==> src/rtl/mem_stage.sv <==
// mem_stage: RV32 memory-access stage. Runs loads/stores over a
// single-outstanding req/ack data port, aligns/extends load data, stalls
// upstream while an access is pending and registers the MEM/WB fence.
module mem_stage (
    input  logic        clk,
    input  logic        rst,
    input  logic        valid_ex,
    input  logic [31:0] alu_res_ex,
    input  logic [31:0] store_data_ex,
    input  logic [2:0]  mem_width_ex,
    input  logic        MemToReg_ex,
    input  logic        MemWrite_ex,
    input  logic        RegWrite_ex,
    input  logic [4:0]  rdn_ex,
    output logic        stall_mem,
    output logic        dmem_req,
    output logic        dmem_we,
    output logic [31:0] dmem_addr,
    output logic [3:0]  dmem_be,
    output logic [31:0] dmem_wdata,
    input  logic        dmem_ack,
    input  logic [31:0] dmem_rdata,
    output logic        valid_wb,
    output logic        RegWrite_wb,
    output logic [4:0]  rdn_wb,
    output logic [31:0] result_wb,
    output logic        mem_err_wb
);

    localparam logic [0:0] S_IDLE = 1'b0;
    localparam logic [0:0] S_BUSY = 1'b1;

    logic [0:0]  r_state;
    logic        r_req;
    logic        r_we;
    logic [29:0] r_word;
    logic [1:0]  r_lane;
    logic [3:0]  r_be;
    logic [31:0] r_wdata;
    logic [2:0]  r_width;
    logic [4:0]  r_rdn;
    logic        r_regwrite;

    logic        r_valid_wb;
    logic        r_regwrite_wb;
    logic [4:0]  r_rdn_wb;
    logic [31:0] r_result_wb;
    logic        r_err_wb;

    logic        w_is_mem;
    logic        w_bad_width;
    logic        w_misalign;
    logic        w_fault;
    logic        w_accept;

    // Byte enables: one lane for bytes, two adjacent lanes for halves
    function automatic logic [3:0] f_be(input logic [2:0] width, input logic [1:0] lane);
        case (width[1:0])
            2'b00:   f_be = 4'b0001 << lane;
            2'b01:   f_be = 4'b0011 << lane;
            default: f_be = 4'b1111;
        endcase
    endfunction

    // Store data replicated across every lane so the memory can pick any
    function automatic logic [31:0] f_wdata(input logic [2:0] width, input logic [31:0] data);
        case (width[1:0])
            2'b00:   f_wdata = {4{data[7:0]}};
            2'b01:   f_wdata = {2{data[15:0]}};
            default: f_wdata = data;
        endcase
    endfunction

    // Pick the addressed byte/half from the load word and extend it
    function automatic logic [31:0] f_load(input logic [2:0] width, input logic [1:0] lane,
                                           input logic [31:0] rdata);
        logic [7:0]  b;
        logic [15:0] h;
        b = rdata[{lane, 3'b000} +: 8];
        h = rdata[{lane[1], 4'b0000} +: 16];
        case (width)
            3'b000:  f_load = {{24{b[7]}}, b};
            3'b100:  f_load = {24'd0, b};
            3'b001:  f_load = {{16{h[15]}}, h};
            3'b101:  f_load = {16'd0, h};
            default: f_load = rdata;
        endcase
    endfunction

    // Classify the EX instruction: memory op, fault, or accepted access
    always_comb begin
        w_is_mem    = valid_ex & (MemToReg_ex | MemWrite_ex);
        w_bad_width = (mem_width_ex == 3'b011) | (mem_width_ex == 3'b110) |
                      (mem_width_ex == 3'b111);
        w_misalign  = ((mem_width_ex[1:0] == 2'b01) & alu_res_ex[0]) |
                      ((mem_width_ex == 3'b010) & (alu_res_ex[1:0] != 2'b00));
        w_fault     = w_bad_width | w_misalign;
        w_accept    = (r_state == S_IDLE) & w_is_mem & ~w_fault;
        stall_mem   = ~rst & (w_accept | ((r_state == S_BUSY) & ~dmem_ack));
    end

    // FSM and registered bus outputs; held stable for the whole access
    always_ff @(posedge clk or posedge rst) begin
        if (rst) begin
            r_state    <= S_IDLE;
            r_req      <= 1'b0;
            r_we       <= 1'b0;
            r_word     <= '0;
            r_lane     <= '0;
            r_be       <= '0;
            r_wdata    <= '0;
            r_width    <= '0;
            r_rdn      <= '0;
            r_regwrite <= 1'b0;
        end else if (r_state == S_IDLE) begin
            if (w_accept) begin
                r_state    <= S_BUSY;
                r_req      <= 1'b1;
                r_we       <= MemWrite_ex;
                r_word     <= alu_res_ex[31:2];
                r_lane     <= alu_res_ex[1:0];
                r_be       <= f_be(mem_width_ex, alu_res_ex[1:0]);
                r_wdata    <= f_wdata(mem_width_ex, store_data_ex);
                r_width    <= mem_width_ex;
                r_rdn      <= rdn_ex;
                r_regwrite <= RegWrite_ex & ~MemWrite_ex & (rdn_ex != 5'd0);
            end
        end else if (dmem_ack) begin
            r_state <= S_IDLE;
            r_req   <= 1'b0;
        end
    end

    // MEM/WB fence: pass-through, fault retire, or access completion
    always_ff @(posedge clk or posedge rst) begin
        if (rst) begin
            r_valid_wb    <= 1'b0;
            r_regwrite_wb <= 1'b0;
            r_rdn_wb      <= '0;
            r_result_wb   <= '0;
            r_err_wb      <= 1'b0;
        end else if (r_state == S_BUSY) begin
            r_valid_wb <= dmem_ack;
            if (dmem_ack) begin
                r_regwrite_wb <= r_regwrite;
                r_rdn_wb      <= r_rdn;
                r_result_wb   <= r_we ? {r_word, r_lane} : f_load(r_width, r_lane, dmem_rdata);
                r_err_wb      <= 1'b0;
            end
        end else if (valid_ex & ~w_accept) begin
            // Any memory op that was not accepted here is a faulted one
            r_valid_wb    <= 1'b1;
            r_regwrite_wb <= RegWrite_ex & ~w_is_mem & (rdn_ex != 5'd0);
            r_rdn_wb      <= rdn_ex;
            r_result_wb   <= alu_res_ex;
            r_err_wb      <= w_is_mem;
        end else begin
            r_valid_wb <= 1'b0;
        end
    end

    assign dmem_req    = r_req;
    assign dmem_we     = r_we;
    assign dmem_addr   = {r_word, 2'b00};
    assign dmem_be     = r_be;
    assign dmem_wdata  = r_wdata;
    assign valid_wb    = r_valid_wb;
    assign RegWrite_wb = r_regwrite_wb;
    assign rdn_wb      = r_rdn_wb;
    assign result_wb   = r_result_wb;
    assign mem_err_wb  = r_err_wb;

endmodule

==> config.mk <==
export PLATFORM = ihp-sg13g2
export DESIGN_NAME = mem_stage
export DESIGN_NICKNAME = d
export VERILOG_FILES = /design/src/rtl/mem_stage.sv
export SDC_FILE = /design/constraint.sdc
export NUM_CORES = 1
export LEC_CHECK = 0
export BUFFER_PORTS_ARGS = -buffer_cell sg13g2_buf_2
export CAP_MARGIN = 30
export CORE_MARGIN = 17
export CORE_UTILIZATION = 35
export DETAILED_ROUTE_END_ITERATION = 7
export PLACE_DENSITY = 0.59
export SETUP_SLACK_MARGIN = 0.02
export SYNTH_ARGS = -nofsm -noshare
export SYNTH_HDL_FRONTEND = slang
export SYNTH_SLANG_ARGS = --single-unit
export TNS_END_PERCENT = 100
==> constraint.sdc <==
create_clock -name clk -period 4.6 [get_ports clk]
set_input_delay 0.23 -clock clk [delete_from_list [all_inputs] [get_ports clk]]
set_output_delay 0.23 -clock clk [all_outputs]
set_load 0.02 [all_outputs]
==> qor.txt, run 1 <==
Pre-antenna DRT Iters: 4
final instance area: 15000 um2
CORE AREA: 32000 um2
largest net degree at the start of global routing: 17
Final #Nets: 1066
CTS buffer count: 49
Worst Path Max Fanout: 8
post-route ant nets: 0
number of global-route vias before repair: 6195
height of the die: 214 um
GRT overflow: 0
max-slew violation total from the final report: 0
post-cts repair resize count: 0
YS warnings: 1
area delta synth->final: 31.6%
startpoint types: input pin
most used standard cell by instance count after synthesis: dfrbpq_1
Least-Margin Pin Slew: 564 ps
Max VDD drop: 5.19 mV
critical path arrival: 1840 ps
via/cell ratio: 5.83
# Post-CTS Setup Buffers: 0
cell family with most CP delay: buffers and inverters
Metal4 WL post-DR: 364 um
slowest CP cell: buf_1
worst r2r src: r_state
n_diodes: 0
CTS Sinks: 120
Worst-path clk slew: 20 ps
crit path from: mem_width_ex[0]
vias post-DR: 5605
Yosys reg bits: 120
failing checks: fanout limit
Metal3 Routed Length: 15.2 mm
run status: finished, violations left
CTS tree: done
Worst-Skew Late Latency: 360 ps
Initial Utilization: 35.7%
worst clock skew: 8.00 ps
WS Path Type: in -> reg
Hold Crit Depth: 3
Post-synth top cells: 120 x dfrbpq_1, 101 x o21ai_1, 86 x nand2_1
CP bufs+invs: 5
Routed WL: 30.2 mm
end of the worst register-to-register path: result_wb[15]
crit path time final: 1600 ps
first-pass GRT wire length: 44.6 mm
Seq/Total Area, Yosys: 51.6%
CTS hold repair buffers: 0
GPL Wtd Cong: 0.580
final period utilization: 34.8%
residual DRC count: 0
max-cap viol count: 0
wire per inst: 31.5 um
die width: 214 um
Filler cells: 1935
num ports: 222
max_slew headroom: 77.5%
Worst path max stage delay: 270 ps
share of cells above drive strength 1: 28.2%
crit end category: flip-flop
Hold Vio Cnt, Final: 0
initial antenna violation count: 0
sum of negative setup slack: 0 ps
DRC violation total after the first TritonRoute iteration: 264
Pwr Density: 280 nW/um2
Worst Hold Endpoint: r_word[18]
Unique masters post-synth: 29
hold_sp: alu_res_ex[20]
Post-Syn Area: 11400 um2
total global-route track usage: 8.61%
tap cell count: 0
path depth of the worst reg2reg path: 7
Synth area leaders: dfrbpq_1 52%, mux2_1 12%, o21ai_1 8.0%
area leader, netlist: dfrbpq_1
FF-to-FF setup slack: 3090 ps
IO Port Bufs: 219
# rows: 47
Metal2 Wirelength: 14.6 mm
cell mode on critical path: buf_1
dominant synthesized flop cell: dfrbpq_1
pins over their fanout limit: 1
H-tree depth: 5
Finish-stage setup viols: 0
Mapped Avg Cell Area: 17.3 um2
crit-path cells: buf_2 -> buf_1 -> a21oi_1 -> nor2_1 -> or3_1 -> buf_1 -> buf_1 -> buf_1 -> mux2_1
unrepaired setup endpoints after global routing: false
Mapped Cells: 659
hpwl dp: 24.4 mm
placed cell area: 13500 um2
clk root buf: buf_8
path type of the worst min-delay path: in -> reg
Leakage Power: 1160 nW
required time of the critical path: 4840 ps
die area: 46000 um2
Yosys top cell area share: 51.6%
fmax: 624 MHz
clk buf depth: 3
cell type report:
| cell class | instances | area, um2 | share of cell area, % |
|---|---|---|---|
| Timing Repair Buffer | 298 | 2560 | 17.1 |
| Clock inverter | 8 | 43.5 | 0.290 |
| Sequential cell | 120 | 5880 | 39.2 |
| Tie cell | 2 | 14.5 | 0.0967 |
| Multi-Input combinational cell | 452 | 4830 | 32.2 |
| Clock buffer | 49 | 1500 | 10.0 |
| Inverter | 32 | 176 | 1.17 |
worst max-delay path by stage:
stage | to | slack, ps | cells past startpoint
CTS | r_word[12] | 2990 | 9
finish | r_word[12] | 3000 | 9
global route | r_word[12] | 2820 | 9
global placement | r_word[9] | 2670 | 9
detailed placement | r_word[12] | 2610 | 9
floorplan | RegWrite_wb | 2110 | 1
cells by family (layout without fill, tap and decap cells):
| group | Yosys count | count (layout) | synth area share (%) |
|---|---|---|---|
| DFF | 120 | 120 | 51.6 |
| AOI/OAI and AO/OA | 200 | 200 | 17.0 |
| and+or+nand+nor | 175 | 175 | 12.7 |
| other | 1 | 2 | 0.0637 |
| muxes | 77 | 77 | 12.6 |
| buffers and inverters | 86 | 387 | 6.03 |
worst min-delay path, stage by stage:
cell     delay, ps
buf_2           60
inv_1           40
o21ai_1         60
cells in the final DEF (no fill, tap or decap), types with 5 or more instances in the layout:
cell	n
a22oi_1	17
and2_1	10
o21ai_1	101
a21oi_1	62
nand2_1	86
buf_16	16
buf_2	219
buf_1	79
a221oi_1	13
nand2b_1	14
buf_8	33
nor2_1	13
nor3_1	5
a21o_1	6
dfrbpq_1	120
inv_1	39
nor2b_1	22
mux2_1	75
nand3_1	15
registers in the layout, indices dropped and copies added (netlist names):
name	cells
RegWrite_wb	1
dmem_be	4
dmem_req	1
dmem_wdata	32
dmem_we	1
mem_err_wb	1
r_lane	2
r_rdn	5
r_regwrite	1
r_state	1
r_width	3
r_word	30
rdn_wb	5
result_wb	32
valid_wb	1
through the flow:
stage,util [%],setup slack [ps],power [mW],hold slack (ps),cells
floorplan,-,2110,2.41,292,660
global placement,42.1,2670,2.78,273,904
detailed placement,42.1,2610,2.78,276,904
CTS,46.9,2990,4.23,46.0,961
global route,46.9,2820,4.38,37.4,961
finish,46.9,3000,4.21,65.0,961
where the power goes:
group          switching [mW]  internal, mW
registers               0.121          1.77
logic                   0.505         0.371
clock network           0.403          1.03
total                    1.03          3.18
per-layer routing:
metal	GRT usage, %	vias up	part of all wire [%]
Metal2	19.1	2544	48
Metal3	15.6	64	50
Metal5	0	-	0
Metal4	0	0	1.2
Metal1	-	2997	-
Note: power is estimated with default switching activity, not from simulation.
==> inputs of run 2 (changes only) <==
==> constraint.sdc (replaced) <==
create_clock -name clk -period 1.6 [get_ports clk]
set_input_delay 0.08 -clock clk [delete_from_list [all_inputs] [get_ports clk]]
set_output_delay 0.08 -clock clk [all_outputs]
set_load 0.02 [all_outputs]
==> qor.txt, run 2 (synthesis gave the netlist of run 1 again) <==
area delta synth->final: 46.0%
Sw Ratio: 24.6%
H-tree depth: 5
crit path from: alu_res_ex[1]
Worst path max stage delay: 380 ps
most common cell after layout, fill and taps aside: buf_2
tap cell count: 0
Max VDD drop: 31.6 mV
Leakage Power: 1100 nW
first-pass GRT wire length: 48.2 mm
max-cap viol count: 0
pins over their fanout limit: 1
worst clock skew: 7.62 ps
fmax: 678 MHz
CTS buffer count: 49
cell family with most CP delay: buffers and inverters
number of global-route vias before repair: 6536
share of cells above drive strength 1: 26.6%
post-route ant nets: 0
max-slew violation total from the final report: 0
Finished Layout Cells: 1062
Finish-stage setup viols: 0
# rows: 47
clk buf depth: 3
largest net degree at the start of global routing: 17
final period utilization: 92.2%
crit path time final: 1480 ps
Routed WL: 32.6 mm
height of the die: 214 um
IO Port Bufs: 219
Initial Utilization: 35.7%
die width: 214 um
GPL Wtd Cong: 0.578
PnR worst setup slack: 125 ps
CTS Sinks: 120
unrepaired setup endpoints after global routing: false
slowest CP cell: dlygate4sd3_1
commonest non-fill, non-tap cells in the layout: 227 x buf_2, 120 x dfrbpq_1, 101 x o21ai_1, 94 x dlygate4sd3_1, 86 x nand2_1
CORE AREA: 32000 um2
GRT overflow: 0
CTS tree: done
Pre-antenna DRT Iters: 4
max_slew headroom: 86.5%
Worst-path clk slew: 20 ps
vias post-DR: 6219
clock share of power: 33.8%
pre-CTS setup slack: 268 ps
critical path arrival: 1400 ps
die area: 46000 um2
CP bufs+invs: 4
required time of the critical path: 1520 ps
Worst-Skew Late Latency: 370 ps
path type of the worst min-delay path: in -> reg
DRC violation total after the first TritonRoute iteration: 316
via/cell ratio: 5.86
startpoint types: input pin
num ports: 222
Pwr Density: 740 nW/um2
initial antenna violation count: 0
clk root buf: buf_8
crit-path cells: dlygate4sd3_1 -> buf_2 -> nor4_2 -> nor2_1 -> or3_2 -> buf_2 -> a21oi_1 -> buf_2
hold_sp: valid_ex
Filler cells: 1767
worst r2r src: r_lane[1]
Worst Path Max Fanout: 8
run status: finished, violations left
Pwr Total: 12.3 mW
combinational share of power: 21.9%
hold_ws: 18.4 ps
sum of negative setup slack: 0 ps
WS Path Type: in -> out
residual DRC count: 0
cell mode on critical path: buf_2
n_diodes: 0
Hold Vio Cnt, Final: 0
failing checks: fanout limit
Net Switching: 3.03 mW
hpwl dp: 24.7 mm
placed insts: 911
wire per inst: 30.7 um
crit end category: output pin
sequential share of power: 44.3%
Final #Nets: 1167
total global-route track usage: 9.32%
Int Power: 9.27 mW
Least-Margin Pin Slew: 339 ps
[run 2: changes by cell type in the layout (fill, tap and decap cells not counted), sizes merged]
cell	before	now
buf	347	354
dlygate4sd3	0	94
[run 2: power groups by stage]
stage / sequential (mW) / combinational [mW] / clock [mW]
after detailed placement: 5.47 / 2.55 / 0
after global routing: 5.52 / 2.92 / 4.36
after floorplan: 5.77 / 1.13 / 0
after CTS: 5.45 / 2.70 / 4.20
after global placement: 5.48 / 2.53 / 0
final: 5.45 / 2.70 / 4.16
[run 2: layout make-up]
type                       instances  area (um2)  area share, %
tie                                2        14.5         0.0872
sequential                       120        5880           35.3
inverter                          32         178           1.07
timing repair buffer             399        4190           25.2
multi-input combinational        452        4830           29.0
clock buffer                      49        1500           9.04
clock inverter                     8        43.5          0.262
[run 2: stage by stage]
stage / util [%] / area, um2
2_1_floorplan: - / 11400
3_3_place_gp: 42.4 / 13600
3_5_place_dp: 42.4 / 13600
4_1_cts: 52.0 / 16600
5_1_grt: 52.0 / 16600
6_report: 52.0 / 16600
[run 2: repair_timing]
| item | 4_1_cts | 5_1_grt |
|---|---|---|
| endpoints found under the hold margin | 108 | 0 |
| endpoints found under the setup margin | 0 | 1 |
| hold buffers | 94 | 0 |
| setup buffers | 0 | 0 |
| gates resized for setup | 0 | 2 |
[run 2: final timing paths]
kind / to / slack (ps) / depth (start not counted)
setup / recovery: stall_mem / 120 / 8
hold / removal: dmem_be[0] / 20 / 4
setup reg to reg: result_wb[2] / 280 / 6
hold reg to reg: dmem_wdata[28] / 280 / 2
max in group asynchronous: r_word[11] / 630 / 6
min in group asynchronous: r_word[0] / 390 / 3
[run 2: metal layers]
| layer | routed length, um | global-route usage [%] | up-vias |
|---|---|---|---|
| Metal1 | - | - | 3198 |
| Metal2 | 16300 | 22.4 | 2880 |
| Metal3 | 15500 | 15.5 | 141 |
| Metal4 | 833 | 0.0191 | 0 |
| Metal5 | 0 | 0 | - |
[run 2: worst register-to-register path: stages (launching register included)]
cell	delay, ps
dfrbpq_1	280
buf_1	210
mux2_1	210
and3_1	90
a221oi_1	130
a221oi_1	140
nand3b_1	130
